**config.mk**
```make
export PLATFORM = asap7
export DESIGN_NAME = ip_packet_rx
export DESIGN_NICKNAME = d
export VERILOG_FILES = /design/src/rtl/ip_packet_rx.sv
export SDC_FILE = /design/constraint.sdc
export NUM_CORES = 1
export LEC_CHECK = 0
export ABC_AREA = 0
export BUFFER_PORTS_ARGS = -buffer_cell BUFx2_ASAP7_75t_R
export CELL_PAD_IN_SITES_DETAIL_PLACEMENT = 0
export CELL_PAD_IN_SITES_GLOBAL_PLACEMENT = 1
export CORE_ASPECT_RATIO = 0.75
export CORE_MARGIN = 2
export CORE_UTILIZATION = 30
export CORNER = BC
export CTS_BUF_LIST = BUFx4_ASAP7_75t_R BUFx8_ASAP7_75t_R
export DETAILED_ROUTE_END_ITERATION = 7
export HOLD_SLACK_MARGIN = 8.0
export MAX_ROUTING_LAYER = M5
export PLACE_DENSITY = 0.57
export SLEW_MARGIN = 30
export SYNTH_ARGS = -nofsm -noshare
export SYNTH_HDL_FRONTEND = slang
export SYNTH_SLANG_ARGS = --single-unit
export TNS_END_PERCENT = 5
```
**constraint.sdc**
```tcl
# times in ps, capacitances in fF
create_clock -name aclk -period 1360 [get_ports aclk]
set_clock_uncertainty 10 [all_clocks]
set_input_delay 136 -clock aclk [delete_from_list [all_inputs] [get_ports aclk]]
set_output_delay 136 -clock aclk [all_outputs]
set_load 0.5 [all_outputs]
```
**src/rtl/ip_packet_rx.sv**
```systemverilog
// Ethernet/IPv4 receive filter: parses a MAC byte stream, drops frames not addressed
// to the accelerator and hands the sender addresses plus a 10-bit message downstream.
module ip_packet_rx #(
  parameter int AXI_S_DATA_WIDTH = 8,
  parameter int IP_ADDR_WIDTH    = 32,
  parameter int MAC_ADDR_WIDTH   = 48,
  parameter int ACCEL_DATA_WIDTH = 10
) (
  input  logic                        aclk,
  input  logic                        areset,
  input  logic [IP_ADDR_WIDTH-1:0]    ACCELERATOR_IP_ADDRESS,
  input  logic [MAC_ADDR_WIDTH-1:0]   ACCELERATOR_MAC_ADDRESS,
  input  logic [AXI_S_DATA_WIDTH-1:0] MAC_DATA_IN,
  input  logic                        MAC_DATA_VALID,
  input  logic                        MAC_DATA_FIRST,
  input  logic                        MAC_DATA_LAST,
  output logic                        MAC_DATA_READY,
  output logic [IP_ADDR_WIDTH-1:0]    SENDER_IP_ADDRESS,
  output logic [MAC_ADDR_WIDTH-1:0]   SENDER_MAC_ADDRESS,
  output logic [ACCEL_DATA_WIDTH-1:0] SENDER_MESSAGE,
  output logic                        MSG_VALID,
  input  logic                        MSG_READY,
  output logic [7:0]                  DROP_COUNT
);
  localparam int BW      = AXI_S_DATA_WIDTH;
  localparam int HI_BITS = ACCEL_DATA_WIDTH - BW;
  localparam logic [5:0] IDX_MAX = 6'd36;

  typedef enum logic [2:0] {
    IDLE,
    RX_ETH_HDR,
    RX_IP_HDR,
    RX_USER_DATA,
    DROP,
    DELIVER
  } state_t;

  state_t state, next_state;
  logic [5:0] byte_idx, cur_idx;
  logic [MAC_ADDR_WIDTH-BW-1:0] dst_mac_lo;
  logic [MAC_ADDR_WIDTH-1:0] src_mac, dst_mac_full;
  logic [IP_ADDR_WIDTH-BW-1:0] dst_ip_lo;
  logic [IP_ADDR_WIDTH-1:0] src_ip, dst_ip_full;
  logic [BW-1:0] eth_hi, byte35, msg_lo;
  logic [HI_BITS-1:0] byte34_lo;
  logic accept, in_frame, proc_en, restart, drop_end, fail, frame_drop, deliver_go;
  logic [1:0] drop_inc;
  logic [8:0] drop_sum;

  // A FIRST byte always starts a fresh frame as byte 0, whatever state we were in.
  assign accept       = MAC_DATA_VALID && MAC_DATA_READY;
  assign in_frame     = (state == RX_ETH_HDR) || (state == RX_IP_HDR) || (state == RX_USER_DATA);
  assign proc_en      = accept && (MAC_DATA_FIRST || in_frame);
  assign cur_idx      = MAC_DATA_FIRST ? 6'd0 : byte_idx;
  assign restart      = accept && MAC_DATA_FIRST && (in_frame || state == DROP);
  assign drop_end     = accept && !MAC_DATA_FIRST && MAC_DATA_LAST && (state == DROP);
  assign dst_mac_full = {dst_mac_lo, MAC_DATA_IN};
  assign dst_ip_full  = {dst_ip_lo, MAC_DATA_IN};
  assign msg_lo       = (cur_idx == 6'd35) ? MAC_DATA_IN : byte35;

  always_comb begin
    fail = 1'b0;
    case (cur_idx)
      6'd5:  fail = (dst_mac_full != ACCELERATOR_MAC_ADDRESS) &&
                    (dst_mac_full != {MAC_ADDR_WIDTH{1'b1}});
      6'd13: fail = ({eth_hi, MAC_DATA_IN} != 16'h0800);
      6'd14: fail = (MAC_DATA_IN != 8'h45);
      6'd33: fail = (dst_ip_full != ACCELERATOR_IP_ADDRESS);
      default: fail = 1'b0;
    endcase
  end

  assign frame_drop = proc_en && MAC_DATA_LAST && ((cur_idx < 6'd35) || fail);
  assign deliver_go = proc_en && MAC_DATA_LAST && !frame_drop;
  assign drop_inc   = 2'(restart) + 2'(frame_drop) + 2'(drop_end);
  assign drop_sum   = {1'b0, DROP_COUNT} + 9'(drop_inc);

  always_comb begin
    next_state = state;
    if (state == DELIVER) begin
      if (MSG_VALID && MSG_READY) next_state = IDLE;
    end else if (proc_en) begin
      if (MAC_DATA_LAST)        next_state = deliver_go ? DELIVER : IDLE;
      else if (fail)            next_state = DROP;
      else if (cur_idx < 6'd13) next_state = RX_ETH_HDR;
      else if (cur_idx < 6'd33) next_state = RX_IP_HDR;
      else                      next_state = RX_USER_DATA;
    end else if (drop_end) begin
      next_state = IDLE;
    end
  end

  always_ff @(posedge aclk or posedge areset) begin
    if (areset) begin
      state              <= IDLE;
      byte_idx           <= '0;
      dst_mac_lo         <= '0;
      src_mac            <= '0;
      dst_ip_lo          <= '0;
      src_ip             <= '0;
      eth_hi             <= '0;
      byte34_lo          <= '0;
      byte35             <= '0;
      MAC_DATA_READY     <= 1'b1;
      MSG_VALID          <= 1'b0;
      SENDER_IP_ADDRESS  <= '0;
      SENDER_MAC_ADDRESS <= '0;
      SENDER_MESSAGE     <= '0;
      DROP_COUNT         <= '0;
    end else begin
      state          <= next_state;
      MAC_DATA_READY <= (next_state != DELIVER);
      DROP_COUNT     <= drop_sum[8] ? 8'hFF : drop_sum[7:0];

      if (next_state == RX_ETH_HDR || next_state == RX_IP_HDR || next_state == RX_USER_DATA) begin
        if (proc_en) byte_idx <= (cur_idx == IDX_MAX) ? IDX_MAX : cur_idx + 6'd1;
      end else begin
        byte_idx <= '0;
      end

      // Header fields are shifted in MSB first as their bytes go by.
      if (proc_en) begin
        if (cur_idx <= 6'd5)
          dst_mac_lo <= dst_mac_full[MAC_ADDR_WIDTH-BW-1:0];
        else if (cur_idx <= 6'd11)
          src_mac <= {src_mac[MAC_ADDR_WIDTH-BW-1:0], MAC_DATA_IN};
        else if (cur_idx == 6'd12)
          eth_hi <= MAC_DATA_IN;
        else if (cur_idx >= 6'd26 && cur_idx <= 6'd29)
          src_ip <= {src_ip[IP_ADDR_WIDTH-BW-1:0], MAC_DATA_IN};
        else if (cur_idx >= 6'd30 && cur_idx <= 6'd32)
          dst_ip_lo <= dst_ip_full[IP_ADDR_WIDTH-BW-1:0];
        else if (cur_idx == 6'd34)
          byte34_lo <= MAC_DATA_IN[HI_BITS-1:0];
        else if (cur_idx == 6'd35)
          byte35 <= MAC_DATA_IN;
      end

      if (deliver_go) begin
        MSG_VALID          <= 1'b1;
        SENDER_IP_ADDRESS  <= src_ip;
        SENDER_MAC_ADDRESS <= src_mac;
        SENDER_MESSAGE     <= {byte34_lo, msg_lo};
      end else if (state == DELIVER && MSG_READY) begin
        MSG_VALID <= 1'b0;
      end
    end
  end
endmodule
```
==> results.json, run 1 <==
{
  "synth_top_area_cell": "DFFASRHQNx1",
  "criticalPathCategory": "in2reg",
  "drive_above_1_share_pct": 34.9,
  "wire_per_inst_um": 2.47,
  "worst_slew_pin_slew_ps": 164,
  "synthTopCellsByArea": "DFFASRHQNx1 (53%), OA21x2 (7.6%), NAND2x1 (6.8%)",
  "synth_area_um2": 195,
  "cts.sink_count": 271,
  "via_per_inst": 6.68,
  "finalSetupTns_ps": 0,
  "setup_violations": 0,
  "critPathSlowestCell": "AND2x2",
  "cts_root_buf": "BUFx8",
  "port_buffers": 193,
  "hold_viol": 0,
  "fin_crit_ps": 461,
  "ctsHoldBuffers": 0,
  "cts-resized-gates": 0,
  "coreArea_um2": 642,
  "start_util_pct": 30.4,
  "grt_pass1_vias": 11589,
  "die_height_um": 26.1,
  "synth-seq-cells": 271,
  "crit_family": "simple AND/OR/NAND/NOR gates",
  "synth_flop_cell": "DFFASRHQNx1",
  "combinationalPowerShare_pct": 22.2,
  "endpoint_kind": "register",
  "grt_pass1_wl_um": 7080,
  "synth_cell_types": 30,
  "synthCells": 1240,
  "hold_class": "reg2reg",
  "timing.final.crit_share_pct": 33.9,
  "start_kind": "primary input",
  "wl_um": 4700,
  "critical_path_arrival_ps": 498,
  "fillers": 3175,
  "p_seq_share_pct": 41.6,
  "synth-seq-area-share_pct": 52.6,
  "p_leak_nw": 135,
  "required_ps": 1398,
  "outcome": "completed",
  "std_cell_rows": 81,
  "drtPass1Iterations": 3,
  "yosys_warnings": 1,
  "n_antenna_cell": 0,
  "fp.dieArea_um2": 873,
  "synthArstFlopShare_pct": 100,
  "fmax_ghz": 2.17,
  "nets": 1773,
  "dp.cells": 1840,
  "area_growth_pct": 19.2,
  "drc": 0,
  "internal_power_w": 0.000522,
  "clk_latency_ps": 64,
  "boundaryPins": 194,
  "clk_pin_slew_worst_paths_ps": 11,
  "path_max_fanout": 42,
  "grt_use_total_pct": 8.39,
  "ys_top_cells_by_count": "DFFASRHQNx1 (271), NAND2x1 (152), OA21x2 (146)",
  "ant_nets": 0,
  "sw_frac_of_total_pct": 30.3,
  "cap_violations": 0,
  "worstPathCellList": "BUFx2 -> AO21x1 -> AND2x2 -> NAND3x1 -> FAx1 -> NAND2x1 -> FAx1 -> INVx1 -> OR3x1 -> OR3x1 -> OR2x2 -> NOR2x1 -> OR2x2",
  "globalRouteOverflowTotal": 0,
  "cts_tree": "done",
  "power_frac_clock_pct": 36.2,
  "p_sw_w": 0.000227,
  "multi_input_area_um2": 80.9,
  "syn_area_per_cell_um2": 0.157,
  "slew_violations": 0,
  "h-tree-depth": 2,
  "finalNonFillerCells": 1901,
  "numCtsBuffers": 34,
  "worst_slew_margin_rel_pct": 48.9,
  "synth_most_common_cell": "DFFASRHQNx1",
  "ir_drop_v": 0.000873,
  "drt_iter0_markers": 276,
  "synth_top_area_share_pct": 52.6,
  "vias": 12692,
  "path_buf_inv": 2,
  "place_hpwl_um": 3280,
  "die_x_um": 33.5,
  "critPathMaxStageDelay_ps": 47,
  "place_congestion": 0.585,
  "clock_path_buffers": 3,
  "rsz0062_at_grt": "false",
  "cts.repair_timing.setup_buffer_count": 0,
  "seq_area_um2": 103,
  "powerDensity_nw_per_um2": 3220,
  "grt_max_degree": 122
}
-- routing by layer --
layer / wire length [um] / vias to the layer above / GRT usage, %
M1: - / 4646 / -
M2: 2030 / 7341 / 16.0
M3: 2060 / 529 / 11.6
M4: 358 / 176 / 2.19
M5: 244 / 0 / 2.10
M6: 0 / 0 / -
M7: 0 / - / -
-- cells by family (layout without fill, tap and decap cells) --
group	Yosys count	in the layout	synth area share [%]
AOI/OAI and AO/OA	300	300	16.6
and+or+nand+nor	377	377	17.6
DFF	271	271	52.6
xor gates and xnor gates	85	85	6.98
buffers and inverters	204	392	5.99
adders and majority gates	2	2	0.209
other	1	271	0.0224
-- sequential cells by signal, indices dropped and copies added, names as in the netlist --
name / count
byte35: 8
SENDER_IP_ADDRESS: 32
MSG_VALID: 1
dst_mac_lo: 40
byte_idx: 6
SENDER_MESSAGE: 10
MAC_DATA_READY: 1
eth_hi: 8
SENDER_MAC_ADDRESS: 48
src_mac: 48
dst_ip_lo: 24
byte34_lo: 2
DROP_COUNT: 8
src_ip: 32
state: 3
-- final timing paths --
kind                                        startpoint                          endpoint  slack, ps  depth (start not counted)
min in group asynchronous                       areset  SENDER_IP_ADDRESS[6]$_DFFE_PP0P_         76                          2
worst min-delay path            src_ip[30]$_DFFE_PP0P_            src_ip[30]$_DFFE_PP0P_         31                          1
worst min register to register  src_ip[30]$_DFFE_PP0P_            src_ip[30]$_DFFE_PP0P_         31                          1
worst max-delay path                    MAC_DATA_FIRST           DROP_COUNT[2]$_DFF_PP0_        899                         13
worst max register to register      state[1]$_DFF_PP0_           DROP_COUNT[2]$_DFF_PP0_        943                         13
max in group asynchronous                       areset          MAC_DATA_READY$_DFF_PP1_       1112                          4
-- cell usage in the layout (no fill, tap or decap), types with 7 or more instances in the layout --
cell type,Yosys,final
BUFx2,65,193
OR4x1,21,21
INVx1,127,126
BUFx4,0,9
AO21x1,20,20
XOR2x2,49,49
OR2x2,9,9
XNOR2x2,36,36
NOR2x1,7,7
AND2x2,71,71
AND3x1,65,65
OR3x1,18,18
DFFASRHQNx1,271,271
AND4x1,18,18
AOI21x1,113,113
OA211x2,12,12
OA21x2,146,146
TIEHIx1,1,271
BUFx8,0,43
NAND2x1,152,152
-- worst reg2reg max path: stages (launching register included) --
cell and delay, ps:
DFFASRHQNx1 50, NAND2x1 16, AO21x1 23, AND2x2 48, NAND3x1 38, FAx1 47
NAND2x1 15, FAx1 28, INVx1 10, OR3x1 29, OR3x1 29, OR2x2 23
NOR2x1 17, OR2x2 20
-- power by group through the flow --
stage / sequential [W] / combinational [W] / clock, W
detailed placement: 0.000317 / 0.000166 / 0
global route: 0.000314 / 0.000175 / 0.000287
global placement: 0.000318 / 0.000165 / 0
floorplan: 0.000313 / 0.000145 / 0
finish: 0.000312 / 0.000166 / 0.000271
CTS: 0.000312 / 0.000166 / 0.000276
-- final cells by class --
type,instances,share of cell area (%)
sequential,271,44.2
tie,271,5.09
multi-input combinational,764,34.8
clock buffer,52,3.63
timing repair buffer,208,7.24
tap,203,2.54
inverter,127,2.40
clock inverter,5,0.157
-- stage by stage --
stage          power, W  utilization [%]  hold WS [ps]  setup slack (ps)  instance area, um^2
2_1_floorplan  0.000459                -          29.5               514                  207
3_3_place_gp   0.000482             34.5          30.7               836                  222
3_5_place_dp   0.000483             34.6          31.0               835                  223
4_1_cts        0.000755             36.0          31.3               901                  231
5_1_grt        0.000776             36.2          32.5               886                  233
6_report       0.000749             36.2          30.8               899                  233
No activity file was read; power rests on OpenSTA's default activity.
==> inputs of run 2 (changes only) <==
==> constraint.sdc (replaced) <==
# times in ps, capacitances in fF
create_clock -name aclk -period 440 [get_ports aclk]
set_clock_uncertainty 10 [all_clocks]
set_input_delay 44 -clock aclk [delete_from_list [all_inputs] [get_ports aclk]]
set_output_delay 44 -clock aclk [all_outputs]
set_load 0.5 [all_outputs]
==> run 2 against run 1 <==
Compared with the run above:
- cell count grew 1.1%
- die area unchanged
- setup slack got worse by 850 ps
- flip-flop and latch count did not move
- via count up 1.5%
- total power rose to 3.1 times the previous value
- first-iteration DRC count grew 1.1%
- largest power group unchanged
- highest routed layer unchanged
==> results.json, run 2 (synthesized netlist as in run 1, its figures left out) <==
{
  "n_antenna_cell": 0,
  "design_area_um2": 234,
  "setup_violations": 0,
  "fin_crit_ps": 388,
  "critical_path_arrival_ps": 426,
  "path_common_cell": "OR3x1",
  "wire_per_inst_um": 2.51,
  "finalPower_w": 0.00230,
  "start_util_pct": 30.4,
  "area_growth_pct": 19.6,
  "worst_slew_pin_slew_ps": 197,
  "endpoint_kind": "register",
  "drtPass1Iterations": 4,
  "std_cell_rows": 81,
  "placed_area_um2": 223,
  "outcome": "completed",
  "fp.dieArea_um2": 873,
  "required_ps": 478,
  "cts_root_buf": "BUFx8",
  "place_hpwl_um": 3350,
  "largest_registers": "SENDER_MAC_ADDRESS x48, src_mac x48, dst_mac_lo x40",
  "h-tree-depth": 2,
  "multi_input_area_um2": 80.9,
  "clk_pin_slew_worst_paths_ps": 11,
  "slew_violations": 0,
  "criticalPathCategory": "reg2reg",
  "grt_pass1_vias": 12006,
  "r2r_setup_slack_ps": 52,
  "cts.sink_count": 271,
  "hold_viol": 0,
  "boundaryPins": 194,
  "path_max_fanout": 9,
  "die_x_um": 33.5,
  "cts-resized-gates": 0,
  "seq_area_um2": 103,
  "fmax_ghz": 2.57,
  "finalSetupTns_ps": 0,
  "powerDensity_nw_per_um2": 9830,
  "ant_nets": 0,
  "finalNonFillerCells": 1922,
  "ir_drop_v": 0.00229,
  "cts_tree": "done",
  "drc": 0,
  "grt_pass1_wl_um": 7190,
  "place_congestion": 0.592,
  "p_leak_nw": 135,
  "grt_use_total_pct": 8.56,
  "worst_slew_margin_rel_pct": 38.5,
  "drt_iter0_markers": 279,
  "rsz0062_at_grt": "false",
  "layout_common_cells": "DFFASRHQNx1 (271), TIEHIx1 (271), BUFx2 (208)",
  "nets": 1797,
  "globalRouteOverflowTotal": 0,
  "critPathSlowestCell": "DFFASRHQNx1",
  "vias": 12884,
  "cap_violations": 0,
  "worstPathCellList": "OR3x1 -> AO31x2 -> NAND3x1 -> FAx1 -> NAND2x1 -> FAx1 -> INVx1 -> OR3x1 -> OR3x1 -> OR2x2 -> NOR2x1 -> OR2x2",
  "drive_above_1_share_pct": 35.7,
  "critPathMaxStageDelay_ps": 62,
  "clock_path_buffers": 3,
  "hold_class": "in2reg",
  "dp.cells": 1850,
  "coreArea_um2": 642,
  "timing.final.crit_share_pct": 88.3,
  "fillers": 3145,
  "start_kind": "register",
  "die_height_um": 26.1,
  "numCtsBuffers": 35,
  "via_per_inst": 6.70,
  "grt_max_degree": 106,
  "port_buffers": 193,
  "clk_latency_ps": 63,
  "wl_um": 4830
}
[run 2: cell types whose count changed in the layout (fill, tap and decap cells not counted), moves of 2 or more]
cell     change
BUFx2       +15
BUFx3        +8
BUFx6f       +4
BUFx8        -3
INVx3        -3
BUFx10       -2
BUFx16f      -2
[run 2: metrics by stage]
stage          hold slack, ps  util, %  worst slack [ps]
4_1_cts                  8.68     36.2              54.4
2_1_floorplan            29.5        -              25.0
5_1_grt                  13.3     36.4              37.8
3_5_place_dp             31.1     34.8              58.1
6_report                 17.9     36.4              51.6
3_3_place_gp             30.8     34.8              59.9
[run 2: path summary, 6_finish.rpt]
check	endpoint	start	cells after the start
min in group asynchronous	SENDER_MESSAGE[2]$_DFFE_PP0P_	areset	6
max in group asynchronous	SENDER_MAC_ADDRESS[16]$_DFFE_PP0P_	areset	8
worst min-delay path	state[0]$_DFF_PP0_	MAC_DATA_LAST	5
worst min register to register	src_ip[29]$_DFFE_PP0P_	src_ip[29]$_DFFE_PP0P_	1
worst max register to register	DROP_COUNT[2]$_DFF_PP0_	byte_idx[1]$_DFFE_PP0P_	12
worst max-delay path	DROP_COUNT[2]$_DFF_PP0_	byte_idx[1]$_DFFE_PP0P_	12
[run 2: cell type report]
class	count	share of cell area, %
Timing Repair Buffer	231	7.78
Sequential cell	271	44.0
Tap cell	203	2.53
Multi-Input combinational cell	764	34.6
Clock buffer	50	3.43
Clock inverter	5	0.156
Inverter	127	2.40
Tie cell	271	5.07
[run 2: metal layers]
layer,track usage [%],routed length [um],vias to the layer above
M1,-,-,4692
M2,16.0,2040,7426
M3,11.9,2140,593
M4,2.56,426,173
M5,2.01,229,0
M6,-,0,0
M7,-,0,-
[run 2: critical path: cells and delay by family (launching register included)]
| family | cells | cell delay (ps) |
|---|---|---|
| simple gates | 8 | 191 |
| buf+inv | 1 | 10 |
| compound gates | 1 | 26 |
| fa+ha+maj | 2 | 71 |
| flops | 1 | 62 |
[run 2: timing repair]
item / CTS / global route
hold buffers: 12 / 3
setup buffers: 0 / 0
hold endpoints to repair: 25 / 3
[run 2: power breakdown]
group | switching (W) | internal (W)
clock network | 0.000342 | 0.000467
registers | 0.000120 | 0.000841
logic | 0.000239 | 0.000286
total | 0.000702 | 0.00159
==> inputs of run 3 (changes only) <==
--- a/config.mk
+++ b/config.mk
@@ -5,7 +5,7 @@
 export SDC_FILE = /design/constraint.sdc
 export NUM_CORES = 1
 export LEC_CHECK = 0
-export ABC_AREA = 0
+export ABC_AREA = 1
 export BUFFER_PORTS_ARGS = -buffer_cell BUFx2_ASAP7_75t_R
 export CELL_PAD_IN_SITES_DETAIL_PLACEMENT = 0
 export CELL_PAD_IN_SITES_GLOBAL_PLACEMENT = 1
@@ -17,7 +17,7 @@
 export DETAILED_ROUTE_END_ITERATION = 7
 export HOLD_SLACK_MARGIN = 8.0
 export MAX_ROUTING_LAYER = M5
-export PLACE_DENSITY = 0.57
+export PLACE_DENSITY = 0.58
 export SLEW_MARGIN = 30
 export SYNTH_ARGS = -nofsm -noshare
 export SYNTH_HDL_FRONTEND = slang
==> run 3 against run 2 <==
Compared with the run above:
- largest cell class unchanged
- routed wire length decreased by 5.4%
- synthesized cell count increased by 13%
- setup slack improved by 6.4 ps
- clock power increased by 3.5%
==> results.json, run 3 <==
{
  "p_sw_w": 0.000996,
  "required_ps": 478,
  "grt_pass1_wl_um": 6970,
  "whs_ps": 13.5,
  "layout_common_cells": "DFFASRHQNx1 (271), TIEHIx1 (271), NOR2x1 (246)",
  "finalSetupTns_ps": 0,
  "place_hpwl_um": 3350,
  "synth_most_common_cell": "DFFASRHQNx1",
  "p_seq_share_pct": 40.0,
  "hold_class": "in2reg",
  "synth-seq-area-share_pct": 50.6,
  "synth_flop_cell": "DFFASRHQNx1",
  "slew_violations": 0,
  "wire_per_inst_um": 2.17,
  "synthArstFlopShare_pct": 100,
  "nets": 1973,
  "hold_viol": 0,
  "die_x_um": 34.0,
  "syn_area_per_cell_um2": 0.144,
  "worst_slew_margin_rel_pct": 56.0,
  "grt_use_total_pct": 7.91,
  "synthCells": 1407,
  "sw_frac_of_total_pct": 34.1,
  "cts.repair_timing.setup_buffer_count": 0,
  "area_growth_pct": 19.4,
  "synth-seq-cells": 271,
  "synth_area_um2": 203,
  "path_max_fanout": 5,
  "power_frac_clock_pct": 28.7,
  "place_congestion": 0.588,
  "critPathSlowestCell": "DFFASRHQNx1",
  "setup_violations": 0,
  "fin_crit_ps": 382,
  "vias": 13042,
  "timing.final.crit_share_pct": 86.8,
  "cts-resized-gates": 0,
  "combinationalPowerShare_pct": 31.3,
  "multi_input_area_um2": 85.1,
  "std_cell_rows": 82,
  "ys_top_cells_by_count": "DFFASRHQNx1 (271), NOR2x1 (246), AO21x1 (225)",
  "via_per_inst": 6.20,
  "criticalPathCategory": "reg2reg",
  "fp.dieArea_um2": 903,
  "numCtsBuffers": 35,
  "ant_nets": 0,
  "ir_drop_v": 0.00292,
  "synth_top_area_share_pct": 50.6,
  "fillers": 3358,
  "yosys_warnings": 1,
  "largest_registers": "SENDER_MAC_ADDRESS x48, src_mac x48, dst_mac_lo x40",
  "wl_um": 4570,
  "critical_path_arrival_ps": 420,
  "drc": 0,
  "clk_pin_slew_worst_paths_ps": 11,
  "drive_above_1_share_pct": 25.5,
  "grt_max_degree": 108,
  "worstPathCellList": "INVx1 -> NAND2x2 -> NAND2x2 -> INVx2 -> AND2x4 -> NAND2x2 -> NAND2x2 -> INVx1 -> NAND2x1 -> FAx1 -> NAND2x1 -> FAx1 -> AND3x1 -> NAND2x1 -> NOR2x1 -> AND3x1 -> INVx1 -> OAI21x1",
  "synthTopCellsByArea": "DFFASRHQNx1 (51%), NOR2x1 (11%), AO21x1 (9.7%)",
  "finalNonFillerCells": 2105,
  "cts_tree": "done",
  "grt_pass1_vias": 12114,
  "p_leak_nw": 124,
  "internal_power_w": 0.00193,
  "outcome": "completed",
  "drtPass1Iterations": 4,
  "ctsHoldBuffers": 13,
  "die_height_um": 26.5,
  "coreArea_um2": 664,
  "cap_violations": 0,
  "boundaryPins": 194,
  "endpoint_kind": "register",
  "clk_latency_ps": 64,
  "h-tree-depth": 2,
  "seq_area_um2": 103,
  "cts.sink_count": 271,
  "path_common_cell": "NAND2x2",
  "rsz0062_at_grt": "false",
  "dp.cells": 2029,
  "synth_cell_types": 33,
  "start_util_pct": 30.6,
  "start_kind": "register",
  "globalRouteOverflowTotal": 0,
  "cts_root_buf": "BUFx8",
  "fmax_ghz": 2.62,
  "worst_slew_pin_slew_ps": 141,
  "drt_iter0_markers": 310,
  "n_antenna_cell": 0,
  "critPathMaxStageDelay_ps": 45,
  "powerDensity_nw_per_um2": 12100,
  "synth_top_area_cell": "DFFASRHQNx1",
  "clock_path_buffers": 3,
  "port_buffers": 193
}
==> run 3: cell types whose count changed after synthesis, moves of 16 or more <==
cell     change
XOR2x2      -16
INVx1       +78
BUFx2       -26
AND3x1      -57
AOI21x1    -106
OAI21x1     +27
OR3x1       -17
BUFx3       +16
AND2x2      -55
AO21x1     +205
OR4x1       -20
NOR2x1     +239
NAND2x1     -27
OA21x2      -84
==> run 3: kinds of logic after synthesis <==
group           after synthesis  synth area share (%)
simple gates                440                  20.1
compound gates              329                  15.2
other cells                   1                0.0216
xor+xnor                     81                  6.40
fa+ha+maj                     2                 0.201
flops                       271                  50.6
buf+inv                     283                  7.46
==> run 3: cell type report <==
type | count | area share, %
tie cells | 271 | 4.89
well taps | 206 | 2.48
multi-input cells | 852 | 35.1
repair buffers | 229 | 7.40
clock buffers | 53 | 3.50
flip-flops and latches | 271 | 42.4
clock inverters | 6 | 0.175
inverters | 217 | 4.03
==> run 3: final timing paths <==
check	startpoint	end	slack [ps]	cells past startpoint
max	byte_idx[2]$_DFFE_PP0P_	DROP_COUNT[2]$_DFF_PP0_	58	18
min	MSG_READY	MSG_VALID$_DFFE_PP0P_	14	5
max reg2reg	byte_idx[2]$_DFFE_PP0P_	DROP_COUNT[2]$_DFF_PP0_	58	18
min reg2reg	dst_ip_lo[14]$_DFFE_PP0P_	dst_ip_lo[22]$_DFFE_PP0P_	29	1
max in group asynchronous	areset	dst_ip_lo[16]$_DFFE_PP0P_	224	9
min in group asynchronous	areset	SENDER_IP_ADDRESS[31]$_DFFE_PP0P_	20	6
==> run 3: power groups by stage <==
stage / Clock [W] / Combinational (W) / Sequential, W
finish: 0.000838 / 0.000915 / 0.00117
global route: 0.000889 / 0.000964 / 0.00119
CTS: 0.000855 / 0.000919 / 0.00117
detailed placement: 0 / 0.000914 / 0.00119
global placement: 0 / 0.000907 / 0.00119
floorplan: 0 / 0.000823 / 0.00116
==> run 3: through the flow <==
step,total power [W],util (%),worst slack (ps),instance area [um^2]
6_report,0.00292,36.5,58.0,242
3_5_place_dp,0.00210,34.9,41.3,232
2_1_floorplan,0.00198,-,32.0,215
5_1_grt,0.00304,36.5,42.6,242
3_3_place_gp,0.00210,34.9,44.0,232
4_1_cts,0.00295,36.4,59.1,241
==> run 3: layer usage <==
metal | vias to the layer above | wire [um] | GRT usage, %
M7 | - | 0 | -
M6 | 0 | 0 | -
M5 | 0 | 233 | 2.02
M4 | 183 | 309 | 1.77
M3 | 503 | 2070 | 11.4
M2 | 7360 | 1950 | 14.6
M1 | 4996 | - | -
==> run 3: critical path: cells and delay by family (launching register included) <==
kind            cells  cell delay [ps]
fa+ha+maj           2               68
buf+inv             4               54
simple gates       11              178
flops               1               45
compound gates      1                8
